[config.mk]
export PLATFORM = asap7
export DESIGN_NAME = stepper_sched_flat
export DESIGN_NICKNAME = d
export VERILOG_FILES = /design/src/rtl/stepper_sched_if.sv /design/src/rtl/stepper_sched.sv /design/src/flat_wrapper.sv
export SDC_FILE = /design/constraint.sdc
export NUM_CORES = 1
export LEC_CHECK = 0
export ABC_AREA = 1
export BUFFER_PORTS_ARGS = -buffer_cell BUFx2_ASAP7_75t_R
export CORE_MARGIN = 0.75
export CORE_UTILIZATION = 63
export CORNER = TC
export DETAILED_ROUTE_END_ITERATION = 6
export HOLD_SLACK_MARGIN = 5.0
export PLACE_DENSITY = 0.84
export SLEW_MARGIN = 20
export SYNTH_ARGS = -nofsm -noshare
export SYNTH_HDL_FRONTEND = slang
export SYNTH_SLANG_ARGS = --single-unit
[constraint.sdc]
# times in ps, capacitances in fF
create_clock -name clk -period 790 [get_ports clk]
set_input_delay 118.5 -clock clk [delete_from_list [all_inputs] [get_ports clk]]
set_output_delay 118.5 -clock clk [all_outputs]
set_load 1 [all_outputs]
[src/rtl/stepper_sched_if.sv]
// Wishbone slave port bundle for the step scheduler.
interface stepper_sched_if;
  logic        wb_stb_i;
  logic        wb_cyc_i;
  logic        wb_we_i;
  logic [3:0]  wb_adr_i;
  logic [31:0] wb_dat_i;
  logic [31:0] wb_dat_o;
  logic        wb_ack_o;

  modport master (
    output wb_stb_i, wb_cyc_i, wb_we_i, wb_adr_i, wb_dat_i,
    input  wb_dat_o, wb_ack_o
  );

  modport slave (
    input  wb_stb_i, wb_cyc_i, wb_we_i, wb_adr_i, wb_dat_i,
    output wb_dat_o, wb_ack_o
  );
endinterface

[src/rtl/stepper_sched.sv]
// Step/dir pulse scheduler: queued timed moves executed against a free-running
// 32-bit clock counter, configured over a wishbone slave port.
//
// state | meaning
// IDLE  | no move active, waiting for a queued entry
// LOAD  | pop head entry, compute first step time
// WAIT  | waiting for counter to reach next_time, then fire a step
module stepper_sched #(
  parameter int QUEUE_DEPTH = 4,
  parameter int PULSE_TICKS = 8
) (
  input  logic           clk,
  input  logic           rst,
  input  logic [31:0]    counter,
  input  logic           signal_shutdown,
  stepper_sched_if.slave bus,
  output logic           step,
  output logic           dir,
  output logic           irq
);
  localparam int AW = $clog2(QUEUE_DEPTH);
  localparam logic [AW:0] DEPTH = (AW+1)'(QUEUE_DEPTH);
  localparam logic [7:0] PULSE = 8'(PULSE_TICKS);
  localparam logic [1:0] IDLE = 2'd0;
  localparam logic [1:0] LOAD = 2'd1;
  localparam logic [1:0] WAIT = 2'd2;

  logic [1:0]    state;
  logic [AW-1:0] wr_ptr, rd_ptr;
  logic [AW:0]   fill;
  logic          q_dir [QUEUE_DEPTH];
  logic [30:0]   q_int [QUEUE_DEPTH];
  logic [15:0]   q_cnt [QUEUE_DEPTH];
  logic [15:0]   q_add [QUEUE_DEPTH];
  logic          move_dir;
  logic [30:0]   move_int;
  logic          irq_en, overflow, shutdown;
  logic [31:0]   last_time, next_time, position;
  logic [30:0]   cur_int;
  logic [15:0]   rem, add;
  logic [7:0]    pulse;
  logic [31:0]   rdata, add_ext;
  logic          access, wr, wr_ctl, wr_lt, wr_mva, wr_mvb, wr_pos;
  logic          empty, full, busy, flush, push_req, push, pop, due, fire;

  assign access   = bus.wb_stb_i & bus.wb_cyc_i & ~bus.wb_ack_o;
  assign wr       = access & bus.wb_we_i;
  assign wr_ctl   = wr & (bus.wb_adr_i == 4'h1);
  assign wr_lt    = wr & (bus.wb_adr_i == 4'h2);
  assign wr_mva   = wr & (bus.wb_adr_i == 4'h3);
  assign wr_mvb   = wr & (bus.wb_adr_i == 4'h4);
  assign wr_pos   = wr & (bus.wb_adr_i == 4'h5);
  assign empty    = (fill == '0);
  assign full     = (fill == DEPTH);
  assign busy     = (state != IDLE);
  assign flush    = signal_shutdown | (wr_ctl & bus.wb_dat_i[2]);
  // Zero-count moves and moves arriving during shutdown are silently dropped.
  assign push_req = wr_mvb & (bus.wb_dat_i[15:0] != 16'd0) & ~shutdown & ~signal_shutdown;
  // Full is judged on occupancy before any same-cycle pop.
  assign push     = push_req & ~full;
  assign pop      = (state == LOAD);
  assign add_ext  = {{16{add[15]}}, add};
  // Signed difference keeps the compare correct across counter wrap.
  assign due      = ($signed(counter - next_time) >= 32'sd0);
  // A due step waits until the previous pulse has been low for one cycle.
  assign fire     = (state == WAIT) & due & ~step & ~flush;

  // Queue storage; contents need no reset since fill tracks validity.
  always_ff @(posedge clk) begin
    if (push) begin
      q_dir[wr_ptr] <= move_dir;
      q_int[wr_ptr] <= move_int;
      q_cnt[wr_ptr] <= bus.wb_dat_i[15:0];
      q_add[wr_ptr] <= bus.wb_dat_i[31:16];
    end
  end

  // Queue pointers, staging register and status flags.
  always_ff @(posedge clk) begin
    if (rst) begin
      wr_ptr   <= '0;
      rd_ptr   <= '0;
      fill     <= '0;
      overflow <= 1'b0;
      shutdown <= 1'b0;
      irq_en   <= 1'b0;
      move_dir <= 1'b0;
      move_int <= '0;
    end else begin
      if (wr_mva) {move_dir, move_int} <= bus.wb_dat_i;
      if (wr_ctl) begin
        irq_en <= bus.wb_dat_i[0];
        if (bus.wb_dat_i[1]) begin
          overflow <= 1'b0;
          shutdown <= 1'b0;
        end
      end
      if (push_req & full) overflow <= 1'b1;
      if (signal_shutdown) shutdown <= 1'b1;
      if (flush) begin
        wr_ptr <= '0;
        rd_ptr <= '0;
        fill   <= '0;
      end else begin
        if (push) wr_ptr <= wr_ptr + AW'(1);
        if (pop)  rd_ptr <= rd_ptr + AW'(1);
        if (push & ~pop)      fill <= fill + (AW+1)'(1);
        else if (pop & ~push) fill <= fill - (AW+1)'(1);
      end
    end
  end

  // Move sequencer: load entries, schedule and count steps, track position.
  always_ff @(posedge clk) begin
    if (rst) begin
      state     <= IDLE;
      dir       <= 1'b0;
      rem       <= '0;
      cur_int   <= '0;
      add       <= '0;
      next_time <= '0;
      last_time <= '0;
      position  <= '0;
    end else begin
      if (wr_lt & ~busy) last_time <= bus.wb_dat_i;
      if (flush) begin
        state <= IDLE;
      end else begin
        case (state)
          IDLE: if (!empty) state <= LOAD;
          LOAD: begin
            dir       <= q_dir[rd_ptr];
            rem       <= q_cnt[rd_ptr];
            cur_int   <= q_int[rd_ptr];
            add       <= q_add[rd_ptr];
            next_time <= last_time + {1'b0, q_int[rd_ptr]};
            state     <= WAIT;
          end
          WAIT: if (fire) begin
            position  <= dir ? position - 32'd1 : position + 32'd1;
            last_time <= next_time;
            rem       <= rem - 16'd1;
            cur_int   <= cur_int + add_ext[30:0];
            next_time <= next_time + {1'b0, cur_int} + add_ext;
            if (rem == 16'd1) state <= empty ? IDLE : LOAD;
          end
          default: state <= IDLE;
        endcase
      end
      if (wr_pos) position <= bus.wb_dat_i;
    end
  end

  // Step pulse stretcher; emergency stop drops the pulse at once.
  always_ff @(posedge clk) begin
    if (rst | signal_shutdown) begin
      step  <= 1'b0;
      pulse <= '0;
    end else if (fire) begin
      step  <= 1'b1;
      pulse <= PULSE;
    end else if (step) begin
      if (pulse == 8'd1) step <= 1'b0;
      pulse <= pulse - 8'd1;
    end
  end

  // Register read mux.
  always_comb begin
    rdata = '0;
    case (bus.wb_adr_i)
      4'h0:    rdata = {23'd0, busy, 3'(fill), irq_en, shutdown, overflow, full, empty};
      4'h2:    rdata = last_time;
      4'h5:    rdata = position;
      default: rdata = '0;
    endcase
  end

  // Single-cycle ack with registered read data, plus registered irq.
  always_ff @(posedge clk) begin
    if (rst) begin
      bus.wb_ack_o <= 1'b0;
      bus.wb_dat_o <= '0;
      irq          <= 1'b0;
    end else begin
      bus.wb_ack_o <= access;
      bus.wb_dat_o <= (access & ~bus.wb_we_i) ? rdata : '0;
      irq          <= irq_en & ((empty & ~busy) | overflow | shutdown);
    end
  end
endmodule

[src/flat_wrapper.sv]
// flat-port wrapper written by rule: the top's interface ports become plain ports
module stepper_sched_flat 
#(
  parameter int QUEUE_DEPTH = 4,
  parameter int PULSE_TICKS = 8
)
  (clk, rst, counter, signal_shutdown, step, dir, irq, bus_wb_stb_i, bus_wb_cyc_i, bus_wb_we_i, bus_wb_adr_i, bus_wb_dat_i, bus_wb_dat_o, bus_wb_ack_o);
  stepper_sched_if bus_i ();
  input  logic clk;
  input  logic rst;
  input  logic [31:0] counter;
  input  logic signal_shutdown;
  output logic step;
  output logic dir;
  output logic irq;
  input wire logic [$bits(bus_i.wb_stb_i)-1:0] bus_wb_stb_i;
  input wire logic [$bits(bus_i.wb_cyc_i)-1:0] bus_wb_cyc_i;
  input wire logic [$bits(bus_i.wb_we_i)-1:0] bus_wb_we_i;
  input wire logic [$bits(bus_i.wb_adr_i)-1:0] bus_wb_adr_i;
  input wire logic [$bits(bus_i.wb_dat_i)-1:0] bus_wb_dat_i;
  output wire logic [$bits(bus_i.wb_dat_o)-1:0] bus_wb_dat_o;
  output wire logic [$bits(bus_i.wb_ack_o)-1:0] bus_wb_ack_o;
  assign bus_i.wb_stb_i = bus_wb_stb_i;
  assign bus_i.wb_cyc_i = bus_wb_cyc_i;
  assign bus_i.wb_we_i = bus_wb_we_i;
  assign bus_i.wb_adr_i = bus_wb_adr_i;
  assign bus_i.wb_dat_i = bus_wb_dat_i;
  assign bus_wb_dat_o = bus_i.wb_dat_o;
  assign bus_wb_ack_o = bus_i.wb_ack_o;
  stepper_sched #(.QUEUE_DEPTH(QUEUE_DEPTH), .PULSE_TICKS(PULSE_TICKS)) u_core (.clk(clk), .rst(rst), .counter(counter), .signal_shutdown(signal_shutdown), .bus(bus_i), .step(step), .dir(dir), .irq(irq));
endmodule
==> Word-level counts from Yosys, hierarchy flattened <==
Memory sizes are Yosys's and may differ from the RTL's. A register that Yosys moved wholly into a read port is not among the register bits.
Index checks and enable logic that the tools add are counted.
Widths: inputs -> output; s select.
{ "totals": {"register_bits": 230, "mem_bits_rw": 256, "input_bits": 74, "output_inout_bits": 36, "wordCells": 151, "mem_count": 4} }
{ "classes": {"n_addsub": 13, "order_cmp": 1, "eq_ne": 14, "mux": 38, "bitwise": 38, "reduce_logical": 23} }
{ "memory_table": {"columns": ["memory", "words", "word_bits", "rd", "rd_clocked_by_memory_dff", "wr", "line", "source"], "rows": [
  ["u_core.q_int", 4, 31, 1, 1, 1, "stepper_sched.sv:32", "logic [30:0] q_int [QUEUE_DEPTH];"],
  ["u_core.q_add", 4, 16, 1, 1, 1, "stepper_sched.sv:34", "logic [15:0] q_add [QUEUE_DEPTH];"],
  ["u_core.q_cnt", 4, 16, 1, 1, 1, "stepper_sched.sv:33", "logic [15:0] q_cnt [QUEUE_DEPTH];"],
  ["u_core.q_dir", 4, 1, 1, 1, 1, "stepper_sched.sv:31", "logic q_dir [QUEUE_DEPTH];"]
]} }
{ "ops": {"columns": ["operator", "n"], "rows": [
  ["$mux 32", 10],
  ["$pmux 32 s3", 1],
  ["$add 32x31->32", 2],
  ["$pmux 32 s2", 1],
  ["$pmux 31 s2", 1],
  ["$add 32x1->32 const B", 1],
  ["$add 32x32->32", 1],
  ["$ge 32x1->1 const B", 1],
  ["$pmux 16 s2", 1],
  ["$sub 32x1->32 const B", 1],
  ["$sub 32x32->32", 1],
  ["$add 31x31->31", 1],
  ["$mux 31", 1],
  ["$and 1x1->1", 23],
  ["$reduce_bool 2->1", 10],
  ["$eq 16x1->1 const B", 1],
  ["$mux 16", 1],
  ["$reduce_bool 16->1", 1],
  ["$sub 16x1->16 const B", 1],
  ["$mux 2", 7],
  ["$not 1->1", 11],
  ["$mux 1", 10],
  ["$reduce_and 3->1", 3],
  ["$eq 4x2->1 const B", 2],
  ["21 further kinds", 34]
]} }

==> Longest topological paths before layout <==
Gate-level depths: netlist of run 1.
{ "depth": {"depth_word": 12, "depth_mapped": 19, "depth_no_buf": 17} }

==> Worst setup path after synthesis of run 1 <==
No wires, ideal clock.
{ "synth_timing": {"path_kind": "reg2reg", "startpoint": "register u_core.add[15] (read register of u_core.q_add)", "endpoint": "register u_core.next_time[27]", "setup_ps": 20.9, "t_arrival_ps": 574.1, "t_required_ps": 769.1, "slack_ps": 195.0, "path_stages_with_launch": 16, "n_path_buf": 2, "synth_period_minus_slack_ps": 595.0, "path_cell_list": "DFFHQNx1 BUFx2 INVx1 BUFx2 FAx1 XNOR2x2 NOR2x1 AND2x2 AND2x2 INVx1 OAI21x1 OAI21x1 AO21x1 AOI21x1 NOR2x1 AOI21x1"} }
{ "synth_between": {"elab_chain_len": 3} }
{ "synth_lines": {"columns": ["element", "line", "source"], "rows": [
  ["start, declared", "stepper_sched.sv:40", "logic [15:0] rem, add;"],
  ["$add 32x32->32", "stepper_sched.sv:144", "next_time <= next_time + {1'b0, cur_int} + add_ext;"],
  ["$mux 32", "stepper_sched.sv:139", "WAIT: if (fire) begin"],
  ["$pmux 32 s2", "stepper_sched.sv:129", "case (state)"],
  ["end signal, assigned", "stepper_sched.sv:136", "next_time <= last_time + {1'b0, q_int[rd_ptr]};"],
  ["end signal, assigned", "stepper_sched.sv:144", null],
  ["end, declared", "stepper_sched.sv:38", "logic [31:0] last_time, next_time, position;"]
]} }
Every way passes these cells. The select of a mux whose other input is x is not followed.
A chain may end at the register's enable or synchronous reset.

==> metrics.md, run 1 <==
| Metric | Value |
|---|---|
| Run status | finished, final reports clean |
| Ant. Diodes | 0 |
| Asr flop ratio synth | 0% |
| # clock sinks | 505 |
| Synth top area cells | DFFHQNx1, NOR2x1, AOI21x1, AO21x1, NAND2x1 |
| Post-Route Setup TNS | 0 ps |
| Die Span Y | 30.4 um |
| Cts repair resizes | 0 |
| CP max stage delay | 135 ps |
| Synth Register Bits | 505 |
| Shortest period the worst path allows | 631 ps |
| Peak Freq | 1580 MHz |
| Int Power | 0.00115 W |
| Number of port buffers | 109 |
| Setup Buffers After CTS | 0 |
| Min-delay src | rst |
| Commonest cells after routing, fill and taps aside | NOR2x1, INVx1, AO21x1, DFFHQNx1, AOI21x1 |
| Post-synth net total | 4,614 |
| Synth area leader | DFFHQNx1 |
| Nets | 4,561 |
| Total track usage | 16.2% |
| DR vias | 38.6k |
| Syn Std Cell Area | 524 um^2 |
| Drt wl/cell | 2.69 um |
| Share of Yosys cell area claimed by the top area cell type | 28.1% |
| CTS tree | done |
| Residual DRC | 0 |
| Ratio of final minimum period to clock period | 79.9% |
| Vias in the first global route | 33.7k |
| R2R Setup Slk | 159 ps |
| Worst path bufs/invs | 3 |
| Total detailed-routing wirelength | 12,800 um |
| Top fanout value on the critical path | 77 |
| Clk buf depth | 3 |
| Worst-Skew Late Latency | 107 ps |
| Syn avg cell area | 0.116 um^2 |
| Fraction of the yosys area taken by sequential cells | 28.1% |
| Req. time, crit path | 874 ps |
| Clock skew | 13.5 ps |
| CP delay by family, top | simple AND/OR/NAND/NOR gates |
| # rows | 106 |
| Clock slew seen by the registers of the worst setup and hold paths | 18 ps |
| Max stage delay cell, worst path | DFFHQNx3 |
| Chip Width | 30.4 um |
| Initial DRC Count | 783 |
| Critical path arrival | 715 ps |
| Hold Worst Slack | 38.8 ps |
| VDD IR max | 1.93 mV |
| Grt total ovfl | 0 |
| Slew @ Worst Pin | 246 ps |
| RSZ-0062 raised after global routing | false |
| Relative slew slack | 23.2% |
| Layout cell share with drive strength beyond 1 | 18.8% |
| Die area | 921 um^2 |
| Min-Delay Path Class | primary input to flip-flop |
| First-pass GRT wire length | 18,900 um |
| 1st-pass router iterations | 6 |
| # IOs | 110 |
| RR Endpoint | u_core.next_time[27] |
| Hold Path Depth | 2 |
| Comb power frac | 14.4% |
| Crit start category | flip-flop |
| Sw Pwr | 0.000455 W |
| Hold Path End | u_core.position[6] |
| H-tree depth | 1 |
| Final slew viol count | 0 |
| Critical path capture point type | flip-flop |
| Sw frac | 28.3% |
| Initial Util | 63.5% |
| Most common cell after layout, fill and taps aside | NOR2x1 |
| ANT nets after route | 0 |
| R2R cell count | 15 |
| DP Wirelength | 9410 um |
| Synth Flop Type | DFFHQNx1 |
| Final hold viol count | 0 |
| Cell Chain, Critical Path | INVx8 > NOR2x1 > INVx1 > NAND2x1 > AOI21x1 > INVx1 > NAND2x1 > NOR2x1 > NAND2x2 > NOR2x1 > NAND2x1 > AOI21x1 > NOR3x1 > OAI21x1 > AOI21x1 |
| Lkg Pwr | 544 nW |
| Syn. warnings | 1 |
| Clock power frac | 37.0% |
| Final RePlAce weighted congestion | 0.654 |
| Max-Cap Viols | 0 |
| Clock Root Buffer | BUFx8 |
| Vias per inst | 8.13 |
| Flop pwr share | 48.6% |
| Layout area overhead | 2.78% |
| Area after DPL | 524 um^2 |
| Cell variety after synth | 43 |
| TritonCTS Buffers | 28 |
| PwrDens | 2980 nW/um^2 |
| Pin count of the biggest net entering global routing | 129 |
| Final setup viols | 0 |
| Finished Cell Area | 539 um^2 |
| Crit path kind | flip-flop to flip-flop |
| Core Footprint | 825 um^2 |
| Post-CTS Hold Fix Bufs | 0 |
| Synth Instances | 4,506 |
flip-flops by register name (all words and copies together), names as in the netlist, 3 cells and up, named ones only:
signal / cells
u_core.cur_int: 31
u_core.move_int: 31
u_core.pulse: 8
u_core.last_time: 32
u_core.bus.wb_dat_o: 32
u_core.q_int: 124
u_core.q_cnt: 64
u_core.add: 16
u_core.rem: 16
u_core.q_dir: 4
u_core.position: 32
u_core.fill: 3
u_core.q_add: 64
u_core.next_time: 32
per-layer routing:
metal	GRT usage [%]	wire (um)
M3	34.4	6350
M6	0	10
M7	0	0
M2	37.4	4190
M5	2.91	378
M4	3.70	1820
synthesized netlist by cell type, drive strengths merged (24+ instances only):
| cell | instances |
|---|---|
| INV | 603 |
| NOR2 | 624 |
| AOI22 | 43 |
| AND2 | 205 |
| NAND3 | 49 |
| NAND2 | 419 |
| BUF | 227 |
| DFFHQN | 505 |
| OA211 | 53 |
| XOR2 | 122 |
| FA | 34 |
| AO32 | 62 |
| AND3 | 91 |
| OAI21 | 254 |
| XNOR2 | 47 |
| OA21 | 105 |
| AOI21 | 402 |
| OR3 | 44 |
| OR2 | 24 |
| AO21 | 528 |
worst reg2reg max path: cells and delay by family (launching register included):
kind	cells	stage delay [ps]
flops	1	135
buf+inv	3	134
compound gates	4	72
simple gates	8	269
stage by stage:
step	setup slack (ps)	total power (W)	instances	utilization, %
final	159	0.00161	4741	65.3
after global routing	149	0.00163	4741	65.3
after CTS	190	0.00160	4736	65.1
after detailed placement	202	0.00104	4684	63.4
after global placement	208	0.00103	4684	63.4
after floorplan	195	0.000999	4506	-
power by group through the flow:
| stage | clock [W] | sequential, W | combinational, W |
|---|---|---|---|
| detailed placement | 0 | 0.000809 | 0.000227 |
| global route | 0.000612 | 0.000779 | 0.000239 |
| CTS | 0.000591 | 0.000782 | 0.000227 |
| global placement | 0 | 0.000809 | 0.000225 |
| floorplan | 0 | 0.000808 | 0.000191 |
| finish | 0.000595 | 0.000780 | 0.000231 |
worst max-delay path by stage:
stage                    from                   end  slack (ps)  cells after the start
2_1_floorplan  u_core.add[15]  u_core.next_time[27]         195                     15
3_3_place_gp        flip-flop  u_core.next_time[27]         208                     15
3_5_place_dp        flip-flop  u_core.next_time[12]         202                     14
4_1_cts             flip-flop  u_core.next_time[12]         190                     14
5_1_grt             flip-flop  u_core.next_time[27]         149                     15
6_report            flip-flop  u_core.next_time[27]         159                     15
area by class of cell:
type | count | area [um^2]
clock buffers | 36 | 10.3
inverters | 603 | 26.9
well taps | 266 | 7.76
clock inverters | 16 | 3.15
fillers | 4366 | 286
multi-input cells | 3171 | 330
flip-flops and latches | 505 | 147
repair buffers | 144 | 13.4
kinds of logic (layout without fill, tap and decap cells):
kind of cell / Yosys count / after routing / synth area share, %
XOR/XNOR: 169 / 169 / 5.17
AND/OR/NAND/NOR: 1490 / 1490 / 26.4
flip-flops: 505 / 505 / 28.1
AO/OA/AOI/OAI: 1462 / 1462 / 29.7
adder cells (fa/ha/maj): 50 / 50 / 1.72
buffers and inverters: 830 / 799 / 8.98
(Power assumes the default switching activity.)
==> inputs of run 2 (changes only) <==
==> constraint.sdc (replaced) <==
# times in ps, capacitances in fF
create_clock -name clk -period 625 [get_ports clk]
set_input_delay 93.75 -clock clk [delete_from_list [all_inputs] [get_ports clk]]
set_output_delay 93.75 -clock clk [all_outputs]
set_load 1 [all_outputs]
==> metrics.md, run 2 (synthesis gave the netlist of run 1 again) <==
| Metric | Value |
|---|---|
| Run status | finished, final reports clean |
| Critical path depth in cells | 16 |
| Residual DRC | 0 |
| Vias per inst | 8.08 |
| CTS tree | done |
| Nets | 4,595 |
| Clk buf depth | 3 |
| Ratio of final minimum period to clock period | 97.8% |
| Lkg Pwr | 551 nW |
| Max stage delay cell, worst path | BUFx24 |
| Filler Cell Count | 4,368 |
| Vias in the first global route | 33.9k |
| Total track usage | 16.2% |
| Worst path bufs/invs | 5 |
| PwrDens | 3710 nW/um^2 |
| Pin count of the biggest net entering global routing | 120 |
| Reg with most FFs | u_core.q_int |
| Layout cell share with drive strength beyond 1 | 19.4% |
| Most common cell after layout, fill and taps aside | NOR2x1 |
| Top fanout value on the critical path | 68 |
| Ant. Diodes | 0 |
| Setup Buffers After CTS | 0 |
| Commonest cells after routing, fill and taps aside | NOR2x1, INVx1, AO21x1, DFFHQNx1, AOI21x1 |
| Worst-Skew Late Latency | 108 ps |
| Final setup viols | 0 |
| DP Wirelength | 9750 um |
| Final RePlAce weighted congestion | 0.641 |
| H-tree depth | 1 |
| Max-Cap Viols | 0 |
| Crit path kind | flip-flop to flip-flop |
| CP max stage delay | 73 ps |
| # rows | 106 |
| Critical path arrival | 695 ps |
| Cell Chain, Critical Path | INVx3 > NAND2x1 > NAND3x1 > INVx1 > NAND2x1 > NOR2x1 > OAI21x1 > AOI21x1 > INVx1 > AOI21x1 > OAI21x1 > AOI21x1 > BUFx10 > BUFx24 > AND2x2 > AOI21x1 |
| Most used cell, CP | AOI21x1 |
| Area taken by multi-input logic gates | 330 um^2 |
| Critical path capture point type | flip-flop |
| Initial DRC Count | 776 |
| # clock sinks | 505 |
| Post-Route Setup TNS | 0 ps |
| Min-delay src | signal_shutdown |
| Hold Worst Slack | 20.5 ps |
| Clock Root Buffer | BUFx8 |
| Relative slew slack | 27.4% |
| Clock slew seen by the registers of the worst setup and hold paths | 22 ps |
| R2R cell count | 16 |
| Largest register FFs | 124 |
| 1st-pass router iterations | 4 |
| Shortest period the worst path allows | 611 ps |
| RSZ-0062 raised after global routing | false |
| Crit start category | flip-flop |
| Final slew viol count | 0 |
| Number of port buffers | 109 |
| Worst setup startpoint | u_core.next_time[6] |
| RR Startpoint | u_core.next_time[6] |
| CP delay by family, top | buffers and inverters |
| Min-Delay Path Class | primary input to flip-flop |
| Slew @ Worst Pin | 232 ps |
| DR vias | 38.6k |
| Peak Freq | 1640 MHz |
| Post-CTS Hold Fix Bufs | 0 |
| Top Registers | u_core.q_int x124, u_core.q_add x64, u_core.q_cnt x64 |
| Hold Path Depth | 3 |
| Die Span Y | 30.4 um |
| Initial Util | 63.5% |
| ANT nets after route | 0 |
| # IOs | 110 |
| Die area | 921 um^2 |
| Seq. cell area | 147 um^2 |
| Chip Width | 30.4 um |
| TritonCTS Buffers | 28 |
| Total detailed-routing wirelength | 12,700 um |
| First-pass GRT wire length | 18,900 um |
| Final setup margin | 13.6 ps |
| Cts repair resizes | 0 |
| Dpl ws | 83.7 ps |
| Clock skew | 15.7 ps |
| Core Footprint | 825 um^2 |
| Drt wl/cell | 2.66 um |
| Final hold viol count | 0 |
| VDD IR max | 2.97 mV |
| Grt total ovfl | 0 |
| Layout area overhead | 3.11% |
| Req. time, crit path | 708 ps |
[run 2: cell types whose count changed in the layout (fill, tap and decap cells not counted), moves of 2 or more]
cell / previous run / this run
BUFx3: 17 / 44
BUFx6f: 11 / 17
BUFx10: 5 / 10
BUFx4f: 2 / 4
CKINVDCx5p33: 2 / 0
INVx6: 4 / 0
BUFx16f: 27 / 25
INVx5: 4 / 2
INVx3: 5 / 11
[run 2: per-layer routing]
metal	global-route usage [%]	vias to the layer above	routed length (um)
M4	4.06	224	1820
M7	0	-	0
M3	34.2	2802	6350
M2	37.1	21000	4160
M6	0	0	0
M1	-	14500	-
M5	3.07	2	370
[run 2: cell type report]
class / count / area share, %
multi-input combinational: 3171 / 61.0
clock buffer: 39 / 1.95
tap: 266 / 1.43
inverter: 603 / 4.98
timing repair buffer: 178 / 3.08
clock inverter: 12 / 0.275
sequential: 505 / 27.2
[run 2: path summary, 6_finish.rpt]
| check | to | slack, ps |
|---|---|---|
| min reg2reg | u_core.pulse[6] | 69 |
| max reg2reg | u_core.cur_int[27] | 14 |
| max | u_core.cur_int[27] | 14 |
| min | u_core.shutdown | 20 |
[run 2: worst register-to-register path: stages, from the launching register on]
cell,delay (ps)
DFFHQNx1,64
INVx3,25
NAND2x1,14
NAND3x1,22
INVx1,13
NAND2x1,13
NOR2x1,20
OAI21x1,29
AOI21x1,21
INVx1,15
AOI21x1,21
OAI21x1,26
AOI21x1,19
BUFx10,36
BUFx24,133
AND2x2,108
AOI21x1,12
[run 2: metrics by stage]
stage	utilization [%]	power (W)	area, um^2	instances
2_1_floorplan	-	0.00126	524	4506
3_3_place_gp	63.9	0.00131	527	4720
3_5_place_dp	63.9	0.00131	527	4720
4_1_cts	65.4	0.00200	539	4771
5_1_grt	65.5	0.00203	541	4774
6_report	65.5	0.00200	541	4774
[run 2: power breakdown]
part           switching [W]  internal, W  leakage, nW  total (W)
clock               0.000361     0.000365         17.7   0.000726
combinational       0.000182     0.000109          424   0.000291
sequential         0.0000115     0.000976          109   0.000988
==> inputs of run 3 (changes only) <==
--- a/config.mk
+++ b/config.mk
@@ -7,6 +7,7 @@
 export LEC_CHECK = 0
 export ABC_AREA = 1
 export BUFFER_PORTS_ARGS = -buffer_cell BUFx2_ASAP7_75t_R
+export CORE_ASPECT_RATIO = 0.75
 export CORE_MARGIN = 0.75
 export CORE_UTILIZATION = 63
 export CORNER = TC
==> metrics.md, run 3 (synthesis gave the netlist of run 1 again) <==
| Metric | Value |
|---|---|
| Residual DRC | 0 |
| CTS tree | done |
| Grt total ovfl | 0 |
| TritonCTS Buffers | 26 |
| Pin count of the biggest net entering global routing | 129 |
| Reg with most FFs | u_core.q_int |
| Flop pwr share | 49.8% |
| Clock power frac | 35.5% |
| PwrDens | 3670 nW/um^2 |
| Dpl ws | 100 ps |
| RR Endpoint | u_core.rem[1] |
| Shortest period the worst path allows | 593 ps |
| Vias in the first global route | 33.9k |
| RSZ-0062 raised after global routing | false |
| Final slew viol count | 0 |
| Vias per inst | 8.24 |
| Core Footprint | 826 um^2 |
| Nets | 4,587 |
| Top fanout value on the critical path | 64 |
| # IOs | 110 |
| Ant. Diodes | 0 |
| Initial DRC Count | 763 |
| Min-Delay Path Class | primary input to flip-flop |
| Die area | 922 um^2 |
| Post-layout util | 65.3% |
| Clock skew | 15.4 ps |
| Clock Root Buffer | BUFx8 |
| Hold Path Depth | 3 |
| Total track usage | 16.7% |
| Seq. cell area | 147 um^2 |
| Initial Util | 63.5% |
| Hold Path End | u_core.shutdown |
| Cts repair resizes | 0 |
| Final setup viols | 0 |
| Drt wl/cell | 2.77 um |
| Slew @ Worst Pin | 252 ps |
| Final hold viol count | 0 |
| First-pass GRT wire length | 19,300 um |
| Total detailed-routing wirelength | 13,100 um |
| Sw Pwr | 0.000539 W |
| Commonest cells after routing, fill and taps aside | NOR2x1, INVx1, AO21x1, DFFHQNx1, AOI21x1 |
| Die Span Y | 26.5 um |
| Chip Width | 34.8 um |
| Critical path capture point type | flip-flop |
| Clock slew seen by the registers of the worst setup and hold paths | 20 ps |
| Max-Cap Viols | 0 |
| Req. time, crit path | 711 ps |
| Lkg Pwr | 552 nW |
| Run status | finished, final reports clean |
| Hold Worst Slack | 25.7 ps |
| Relative slew slack | 21.2% |
| Clk buf depth | 3 |
| Final RePlAce weighted congestion | 0.648 |
| Int Power | 0.00144 W |
| Top Registers | u_core.q_int x124, u_core.q_add x64, u_core.q_cnt x64 |
| R2R Setup Slk | 32 ps |
| Crit start category | flip-flop |
| VDD IR max | 2.59 mV |
| RR Startpoint | u_core.next_time[26] |
| DR vias | 39.0k |
| Layout cell share with drive strength beyond 1 | 19.2% |
| Number of port buffers | 109 |
| Filler Cell Count | 4,296 |
| Setup Buffers After CTS | 0 |
| H-tree depth | 1 |
| ANT nets after route | 0 |
| Ratio of final minimum period to clock period | 94.8% |
| Sw frac | 27.2% |
| Comb power frac | 14.7% |
| Area taken by multi-input logic gates | 330 um^2 |
| Post-CTS Hold Fix Bufs | 0 |
| Peak Freq | 1690 MHz |
| DP Wirelength | 9960 um |
| R2R cell count | 16 |
| # clock sinks | 505 |
| Min-delay src | signal_shutdown |
| 1st-pass router iterations | 5 |
| Critical path arrival | 679 ps |
| Crit path kind | flip-flop to flip-flop |
| Worst-Skew Late Latency | 108 ps |
| Most common cell after layout, fill and taps aside | NOR2x1 |
| Final setup margin | 32.3 ps |
| Layout area overhead | 2.83% |
| Largest register FFs | 124 |
| # rows | 92 |
| Post-Route Setup TNS | 0 ps |
==> run 3: cell count changes in the layout (fill, tap and decap cells not counted), sizes merged <==
cell	previous run	this run
BUF	217	213
CKINVDC	2	1
INV	613	608
==> run 3: through the flow <==
| step | power (W) | instance area, um^2 | instances |
|---|---|---|---|
| 3_3_place_gp | 0.00131 | 527 | 4679 |
| 4_1_cts | 0.00198 | 538 | 4726 |
| 2_1_floorplan | 0.00126 | 524 | 4506 |
| 5_1_grt | 0.00201 | 539 | 4729 |
| 3_5_place_dp | 0.00131 | 527 | 4679 |
| 6_report | 0.00198 | 539 | 4729 |
==> run 3: worst max path at each step <==
stage / depth (start not counted) / slack [ps] / from / to
2_1_floorplan: 15 / 30 / u_core.add[15] / u_core.next_time[27]
3_3_place_gp: 13 / 107 / bus_wb_cyc_i / u_core.cur_int[29]
3_5_place_dp: 13 / 100 / bus_wb_cyc_i / u_core.cur_int[29]
4_1_cts: 14 / 90 / flip-flop / u_core.next_time[12]
5_1_grt: 15 / 25 / u_core.next_time[29] / u_core.rem[1]
6_report: 16 / 32 / u_core.next_time[26] / u_core.rem[1]
==> run 3: layout make-up <==
class                   count  area share (%)
clock buffers              41            1.93
multi-input cells        3171            61.2
well taps                 231            1.25
inverters                 603            4.99
repair buffers            172            3.12
flip-flops and latches    505            27.3
clock inverters             6           0.184
==> run 3: per-layer routing <==
| layer | track usage, % | vias up | routed length (um) |
|---|---|---|---|
| M3 | 31.2 | 3151 | 5800 |
| M5 | 2.76 | 8 | 345 |
| M7 | 0 | - | 0 |
| M2 | 40.1 | 21000 | 4460 |
| M4 | 7.72 | 271 | 2470 |
| M1 | - | 14500 | - |
| M6 | 0 | 0 | 7 |
==> run 3: power groups by stage <==
stage / Combinational (W) / Sequential [W] / Clock [W]
6_report: 0.000290 / 0.000987 / 0.000703
2_1_floorplan: 0.000241 / 0.00102 / 0
3_5_place_dp: 0.000286 / 0.00102 / 0
4_1_cts: 0.000287 / 0.000989 / 0.000700
5_1_grt: 0.000301 / 0.000986 / 0.000726
3_3_place_gp: 0.000283 / 0.00102 / 0
==> run 3: critical path: stages, from the launching register on <==
cell and delay [ps]:
DFFHQNx1 73, OR2x2 35, NAND2x1 15, NOR2x1 18, NAND2x1 18, NOR2x1 20
NAND2x1 21, AOI21x1 16, INVx1 14, AOI21x1 12, OAI21x1 35, AOI21x1 25
BUFx10 36, BUFx24 30, BUFx24 53, AO21x1 52, NOR2x1 12
